**src/rtl/rvfi_trace_fifo_if.sv**
```systemverilog
// rvfi_trace_fifo_if: RVFI retirement input, trace stream output and status bundle.
interface rvfi_trace_fifo_if #(parameter int DEPTH = 8, parameter int DROP_W = 16);
  logic                     rvfi_valid;
  logic [63:0]              rvfi_order;
  logic [31:0]              rvfi_insn;
  logic                     rvfi_trap;
  logic [31:0]              rvfi_pc_rdata;
  logic [31:0]              rvfi_pc_wdata;
  logic [4:0]               rvfi_rd_addr;
  logic [31:0]              rvfi_rd_wdata;
  logic                     trace_valid;
  logic                     trace_ready;
  logic [63:0]              trace_order;
  logic [31:0]              trace_insn;
  logic                     trace_trap;
  logic [31:0]              trace_pc_rdata;
  logic [31:0]              trace_pc_wdata;
  logic [4:0]               trace_rd_addr;
  logic [31:0]              trace_rd_wdata;
  logic [$clog2(DEPTH):0]   level;
  logic                     overflow;
  logic [DROP_W-1:0]        drop_count;
  logic                     order_err;
  logic                     clear;
  modport master (
    output rvfi_valid, rvfi_order, rvfi_insn, rvfi_trap, rvfi_pc_rdata, rvfi_pc_wdata,
           rvfi_rd_addr, rvfi_rd_wdata, trace_ready, clear,
    input  trace_valid, trace_order, trace_insn, trace_trap, trace_pc_rdata, trace_pc_wdata,
           trace_rd_addr, trace_rd_wdata, level, overflow, drop_count, order_err
  );
  modport slave (
    input  rvfi_valid, rvfi_order, rvfi_insn, rvfi_trap, rvfi_pc_rdata, rvfi_pc_wdata,
           rvfi_rd_addr, rvfi_rd_wdata, trace_ready, clear,
    output trace_valid, trace_order, trace_insn, trace_trap, trace_pc_rdata, trace_pc_wdata,
           trace_rd_addr, trace_rd_wdata, level, overflow, drop_count, order_err
  );
endinterface

```
**src/rtl/rvfi_trace_fifo.sv**
```systemverilog
// rvfi_trace_fifo: buffers RVFI retirements as trace records, flags drops and order breaks.
module rvfi_trace_fifo #(parameter int DEPTH = 8, parameter int DROP_W = 16) (
  input  logic              clk,
  input  logic              rst,
  rvfi_trace_fifo_if.slave  bus
);
  localparam int AW = $clog2(DEPTH);
  localparam int RW = 198;
  logic [RW-1:0]     r_mem [DEPTH];
  logic [AW:0]       r_wr_ptr, r_rd_ptr;
  logic              r_overflow, r_order_err, r_expect_vld;
  logic [DROP_W-1:0] r_drop_count;
  logic [63:0]       r_expect;
  logic              w_full, w_empty, w_pop, w_push, w_drop, w_order_bad;
  logic [RW-1:0]     w_rec, w_head;
  logic [DROP_W-1:0] w_drop_inc;
  assign w_full      = (r_wr_ptr[AW] != r_rd_ptr[AW]) && (r_wr_ptr[AW-1:0] == r_rd_ptr[AW-1:0]);
  assign w_empty     = r_wr_ptr == r_rd_ptr;
  assign w_pop       = !w_empty && bus.trace_ready;
  assign w_push      = bus.rvfi_valid && (!w_full || w_pop);
  assign w_drop      = bus.rvfi_valid && w_full && !w_pop;
  assign w_order_bad = bus.rvfi_valid && r_expect_vld && (bus.rvfi_order != r_expect);
  assign w_drop_inc  = &r_drop_count ? r_drop_count : r_drop_count + DROP_W'(1);
  assign w_rec = {bus.rvfi_order, bus.rvfi_insn, bus.rvfi_trap, bus.rvfi_pc_rdata,
                  bus.rvfi_pc_wdata, bus.rvfi_rd_addr, bus.rvfi_rd_wdata};
  assign w_head = r_mem[r_rd_ptr[AW-1:0]];
  assign {bus.trace_order, bus.trace_insn, bus.trace_trap, bus.trace_pc_rdata,
          bus.trace_pc_wdata, bus.trace_rd_addr, bus.trace_rd_wdata} = w_head;
  assign bus.trace_valid = !w_empty;
  assign bus.level       = r_wr_ptr - r_rd_ptr;
  assign bus.overflow    = r_overflow;
  assign bus.drop_count  = r_drop_count;
  assign bus.order_err   = r_order_err;
  // Storage is cleared on reset so the head reads as zero while empty.
  always_ff @(posedge clk or negedge rst) begin
    if (!rst) begin
      for (int i = 0; i < DEPTH; i++) r_mem[i] <= '0;
      r_wr_ptr     <= '0;
      r_rd_ptr     <= '0;
      r_overflow   <= 1'b0;
      r_drop_count <= '0;
      r_order_err  <= 1'b0;
      r_expect     <= '0;
      r_expect_vld <= 1'b0;
    end else begin
      if (w_push) r_mem[r_wr_ptr[AW-1:0]] <= w_rec;
      if (w_push) r_wr_ptr <= r_wr_ptr + 1'b1;
      if (w_pop) r_rd_ptr <= r_rd_ptr + 1'b1;
      r_overflow   <= w_drop || (r_overflow && !bus.clear);
      r_order_err  <= w_order_bad || (r_order_err && !bus.clear);
      r_drop_count <= w_drop ? (bus.clear ? DROP_W'(1) : w_drop_inc) : (bus.clear ? '0 : r_drop_count);
      if (bus.rvfi_valid) begin
        r_expect     <= bus.rvfi_order + 64'd1;
        r_expect_vld <= 1'b1;
      end
    end
  end
endmodule

```
**src/flat_wrapper.sv**
```systemverilog
// flat-port wrapper written by rule: the top's interface ports become plain ports
module rvfi_trace_fifo_flat 
#(parameter int DEPTH = 8, parameter int DROP_W = 16)
  (clk, rst, bus_rvfi_valid, bus_rvfi_order, bus_rvfi_insn, bus_rvfi_trap, bus_rvfi_pc_rdata, bus_rvfi_pc_wdata, bus_rvfi_rd_addr, bus_rvfi_rd_wdata, bus_trace_ready, bus_clear, bus_trace_valid, bus_trace_order, bus_trace_insn, bus_trace_trap, bus_trace_pc_rdata, bus_trace_pc_wdata, bus_trace_rd_addr, bus_trace_rd_wdata, bus_level, bus_overflow, bus_drop_count, bus_order_err);
  rvfi_trace_fifo_if #(.DEPTH(DEPTH), .DROP_W(DROP_W)) bus_i ();
  input  logic clk;
  input  logic rst;
  input wire logic [$bits(bus_i.rvfi_valid)-1:0] bus_rvfi_valid;
  input wire logic [$bits(bus_i.rvfi_order)-1:0] bus_rvfi_order;
  input wire logic [$bits(bus_i.rvfi_insn)-1:0] bus_rvfi_insn;
  input wire logic [$bits(bus_i.rvfi_trap)-1:0] bus_rvfi_trap;
  input wire logic [$bits(bus_i.rvfi_pc_rdata)-1:0] bus_rvfi_pc_rdata;
  input wire logic [$bits(bus_i.rvfi_pc_wdata)-1:0] bus_rvfi_pc_wdata;
  input wire logic [$bits(bus_i.rvfi_rd_addr)-1:0] bus_rvfi_rd_addr;
  input wire logic [$bits(bus_i.rvfi_rd_wdata)-1:0] bus_rvfi_rd_wdata;
  input wire logic [$bits(bus_i.trace_ready)-1:0] bus_trace_ready;
  input wire logic [$bits(bus_i.clear)-1:0] bus_clear;
  output wire logic [$bits(bus_i.trace_valid)-1:0] bus_trace_valid;
  output wire logic [$bits(bus_i.trace_order)-1:0] bus_trace_order;
  output wire logic [$bits(bus_i.trace_insn)-1:0] bus_trace_insn;
  output wire logic [$bits(bus_i.trace_trap)-1:0] bus_trace_trap;
  output wire logic [$bits(bus_i.trace_pc_rdata)-1:0] bus_trace_pc_rdata;
  output wire logic [$bits(bus_i.trace_pc_wdata)-1:0] bus_trace_pc_wdata;
  output wire logic [$bits(bus_i.trace_rd_addr)-1:0] bus_trace_rd_addr;
  output wire logic [$bits(bus_i.trace_rd_wdata)-1:0] bus_trace_rd_wdata;
  output wire logic [$bits(bus_i.level)-1:0] bus_level;
  output wire logic [$bits(bus_i.overflow)-1:0] bus_overflow;
  output wire logic [$bits(bus_i.drop_count)-1:0] bus_drop_count;
  output wire logic [$bits(bus_i.order_err)-1:0] bus_order_err;
  assign bus_i.rvfi_valid = bus_rvfi_valid;
  assign bus_i.rvfi_order = bus_rvfi_order;
  assign bus_i.rvfi_insn = bus_rvfi_insn;
  assign bus_i.rvfi_trap = bus_rvfi_trap;
  assign bus_i.rvfi_pc_rdata = bus_rvfi_pc_rdata;
  assign bus_i.rvfi_pc_wdata = bus_rvfi_pc_wdata;
  assign bus_i.rvfi_rd_addr = bus_rvfi_rd_addr;
  assign bus_i.rvfi_rd_wdata = bus_rvfi_rd_wdata;
  assign bus_i.trace_ready = bus_trace_ready;
  assign bus_i.clear = bus_clear;
  assign bus_trace_valid = bus_i.trace_valid;
  assign bus_trace_order = bus_i.trace_order;
  assign bus_trace_insn = bus_i.trace_insn;
  assign bus_trace_trap = bus_i.trace_trap;
  assign bus_trace_pc_rdata = bus_i.trace_pc_rdata;
  assign bus_trace_pc_wdata = bus_i.trace_pc_wdata;
  assign bus_trace_rd_addr = bus_i.trace_rd_addr;
  assign bus_trace_rd_wdata = bus_i.trace_rd_wdata;
  assign bus_level = bus_i.level;
  assign bus_overflow = bus_i.overflow;
  assign bus_drop_count = bus_i.drop_count;
  assign bus_order_err = bus_i.order_err;
  rvfi_trace_fifo #(.DEPTH(DEPTH), .DROP_W(DROP_W)) u_core (.clk(clk), .rst(rst), .bus(bus_i));
endmodule
```
**config.mk**
```make
export PLATFORM = ihp-sg13g2
export DESIGN_NAME = rvfi_trace_fifo_flat
export DESIGN_NICKNAME = d
export VERILOG_FILES = /design/src/rtl/rvfi_trace_fifo_if.sv /design/src/rtl/rvfi_trace_fifo.sv /design/src/flat_wrapper.sv
export SDC_FILE = /design/constraint.sdc
export NUM_CORES = 2
export LEC_CHECK = 0
export BUFFER_PORTS_ARGS = -buffer_cell sg13g2_buf_2
export CORE_UTILIZATION = 45
export DETAILED_ROUTE_END_ITERATION = 8
export PLACE_DENSITY_LB_ADDON = 0.12
export REMOVE_ABC_BUFFERS = 1
export SETUP_SLACK_MARGIN = 0.3
export SKIP_CTS_REPAIR_TIMING = 1
export SYNTH_ARGS = -nofsm -noshare
export SYNTH_HDL_FRONTEND = slang
export SYNTH_SLANG_ARGS = --single-unit
```
**constraint.sdc**
```tcl
create_clock -name clk -period 2.42 [get_ports clk]
set_clock_uncertainty 0.2 [all_clocks]
set_input_delay 0.484 -clock clk [delete_from_list [all_inputs] [get_ports clk]]
set_output_delay 0.484 -clock clk [all_outputs]
set_load 0.005 [all_outputs]
```
==> impl_metrics.py <==
metrics = {
    "status": {
        "status": "complete, but fails checks",
        "violations": "max-fanout violations",
    },
    "layout": {
        "post-route-util": 0.5298,
        "final_common_cell": "mux2_1",
        "antenna_cells": 0,
        "multi_input_area_mm2": 0.05361,
        "mostFrequentLayoutCells": "mux2_1, dfrbpq_1, buf_2",
        "fillCellCount": 15680,
        "syn_to_final_growth_pct": 16.74,
        "final_cell_area_mm2": 0.1693,
        "drive_gt1_frac": 0.2001,
        "fin_cells": 6366,
        "seq_area_mm2": 0.08206,
        "fin_nets": 6556,
    },
    "flow_run": {
        "maxCapViolations": 0,
    },
    "clock_network": {
        "path_clk_slew_ps": 30,
        "cts.sinks": 1675,
        "clk_latency_ps": 460,
        "cts_buffer_depth": 4,
        "cts-root-buf": "buf_16",
        "htree_levels": 5,
        "cts_tree": "built",
        "cts_buffers": 259,
    },
    "grt": {
        "antenna_found_initial": 7,
        "grt_max_degree": 17,
        "overflow": 0,
        "grt_pass1_vias": 50230,
        "grt_pass1_wl_um": 413800,
        "track_usage": 0.09821,
    },
    "floorplanning": {
        "die_x_um": 602.7,
        "core_area_mm2": 0.3195,
        "row_count": 149,
        "start_util": 0.4538,
        "nWellTaps": 0,
        "io_pins": 424,
        "fp.dieH_um": 602.7,
        "dieArea_mm2": 0.3632,
    },
    "synthesis": {
        "synth_seq_area_share": 0.5658,
        "ys_types": 33,
        "synth_comb_area_leader": "multiplexers",
        "synth-simple-area-share": 0.02367,
        "syn_area_mm2": 0.1450,
        "yosys.area.top_type": "dfrbpq_1",
        "yosysWarnings": 1,
        "yosys.area.top_type_share": 0.5658,
        "synth_cells": 5079,
        "synth_area_leaders": "dfrbpq_1, mux2_1, mux4_1",
        "synthMuxAreaShare": 0.3280,
        "synth_compound_gate_area_share": 0.005542,
        "ys_ff_latch": 1675,
        "synth_xor_area_frac": 0.01181,
        "synth_area_per_cell_um2": 28.55,
    },
    "critical_path": {
        "crit_buf_inv": 5,
        "critPathTopFamily": "buffers and inverters",
        "crit_type": "reg2out",
        "r2r_cells": 12,
        "path_depth": 7,
        "arrival_ps": 1640,
        "worstPathCellList": "buf_16, buf_16, buf_8, buf_8, mux4_1, mux2_1, buf_2",
        "start_kind": "register",
        "worstSetupEndpointType": "output pin",
        "crit_required_ps": 1740,
        "path_max_fanout": 8,
        "crit_path_max_incr_delay_ps": 240,
        "crit_slowest_cell": "dfrbpq_2",
    },
    "placement": {
        "dp_hpwl_um": 210400,
        "place_ws_ps": -84.51,
        "place_inst": 5860,
        "io_buffers": 423,
        "post_dp_cell_area_mm2": 0.1489,
        "globalplace.congestion": 0.4867,
    },
    "timing": {
        "finalSetupViolCount": 0,
        "finalHoldViolations": 0,
        "rsz0062_at_grt": "true",
        "finalCriticalPeriod_ps": 2320,
        "max_freq_ghz": 0.4309,
        "hold_slack_ps": 87.46,
        "finalMaxSlewViolations": 0,
        "worst_slew_pin_slew_ps": 436.1,
        "worst_slack_ps": 99.53,
        "max_slew_margin": 0.8261,
        "tns_ps": 0,
        "drv_fanout": 1,
        "period_share": 0.9589,
    },
    "detailed_routing": {
        "drtIter0Drc": 1873,
        "firstDrtPassIters": 5,
        "wire_per_inst_um": 44.97,
        "routed_wl_um": 286300,
        "drc": 0,
        "ant_nets": 0,
        "vias": 44710,
        "vias_per_cell": 7.023,
    },
    "power": {
        "internal-power_mw": 97.90,
        "p_sw_mw": 26.41,
        "seqPwrFrac": 0.484,
        "power_mw": 124.3,
        "switching_share": 0.2125,
        "pwr-share-clk": 0.201,
        "ir_drop_uv": 10310,
        "p_leak_nw": 11030,
        "p_comb_frac": 0.315,
        "power_density_mw_per_mm2": 734.3,
    },
    "min_path": {
        "whs_path_depth": 1,
        "hold_path_class": "reg2reg",
    },
}
==> Yosys cell counts <==
cell type / count
nor2_1: 64
buf_16: 76
a21oi_2: 1
nor4_1: 38
nand4_1: 40
nand3b_1: 1
nor2b_1: 6
nor3_2: 1
nand2b_1: 3
buf_8: 90
a21oi_1: 48
dfrbpq_1: 1675
inv_1: 24
or3_1: 3
buf_1: 371
xor2_1: 79
xnor2_1: 39
buf_2: 67
or2_1: 4
and2_1: 29
and4_1: 11
nand2_1: 62
and3_1: 4
mux2_1: 1790
a22oi_1: 2
a21o_1: 9
nor4_2: 6
nor3_1: 17
buf_4: 31
o21ai_1: 24
or4_1: 20
nand3_1: 48
mux4_1: 396
==> flip-flops by register name, summed over array words and instances (netlist names) <==
name and cells:
u_core.r_expect_vld 1, u_core.r_mem 1584, u_core.bus.drop_count 16, u_core.r_expect 64, u_core.r_wr_ptr 4, u_core.bus.overflow 1
u_core.r_rd_ptr 4, u_core.bus.order_err 1
==> worst register-to-register path, stage by stage (launching register included) <==
cell and delay [ps]:
dfrbpq_2 240, buf_1 100, buf_1 70, buf_1 70, xnor2_1 130, nand3_1 80, o21ai_1 90, buf_2 120
nor4_2 280, buf_4 250, buf_1 170, buf_4 180, mux2_1 180
==> layer usage <==
metal    GRT usage  routed length [µm]  share of wire
Metal5           0                  50        0.00017
Metal4  0.00006749                1164         0.0041
Metal3      0.1731              136900           0.48
Metal2      0.2231              148100           0.52
==> power by group through the flow <==
| stage | clock (mW) | sequential [mW] | combinational [mW] |
|---|---|---|---|
| after floorplan | 0 | 59.2 | 31.6 |
| after global placement | 0 | 60.3 | 35.0 |
| after detailed placement | 0 | 60.4 | 35.1 |
| after CTS | 25.2 | 60.2 | 35.3 |
| after global routing | 26.2 | 61.2 | 42.0 |
| final | 25.0 | 60.1 | 39.2 |
==> final timing paths <==
path                       slack, ps                from                 end
setup / recovery                 100  u_core.r_rd_ptr[0]  bus_trace_order[5]
hold / removal                    90  u_core.r_rd_ptr[3]  u_core.r_rd_ptr[3]
setup reg to reg                 130  u_core.r_rd_ptr[0]  u_core.r_mem[1577]
hold reg to reg                   90  u_core.r_rd_ptr[3]  u_core.r_rd_ptr[3]
max in group asynchronous        940                 rst   u_core.r_mem[292]
min in group asynchronous        190                 rst   u_core.r_mem[684]
==> cell families after synthesis <==
logic type             Yosys count
AND/OR/NAND/NOR                357
flip-flops                    1675
AO/OA/AOI/OAI                   84
multiplexers                  2186
XOR/XNOR                       118
buffers and inverters          659
==> area by class of cell <==
| type | instances | share of cell area |
|---|---|---|
| Clock buffer | 274 | 0.07341 |
| Sequential cell | 1675 | 0.4847 |
| Timing Repair Buffer | 1648 | 0.1245 |
| Multi-Input combinational cell | 2745 | 0.3167 |
| Inverter | 24 | 0.0007716 |
Note: power is estimated with default switching activity, not from simulation.
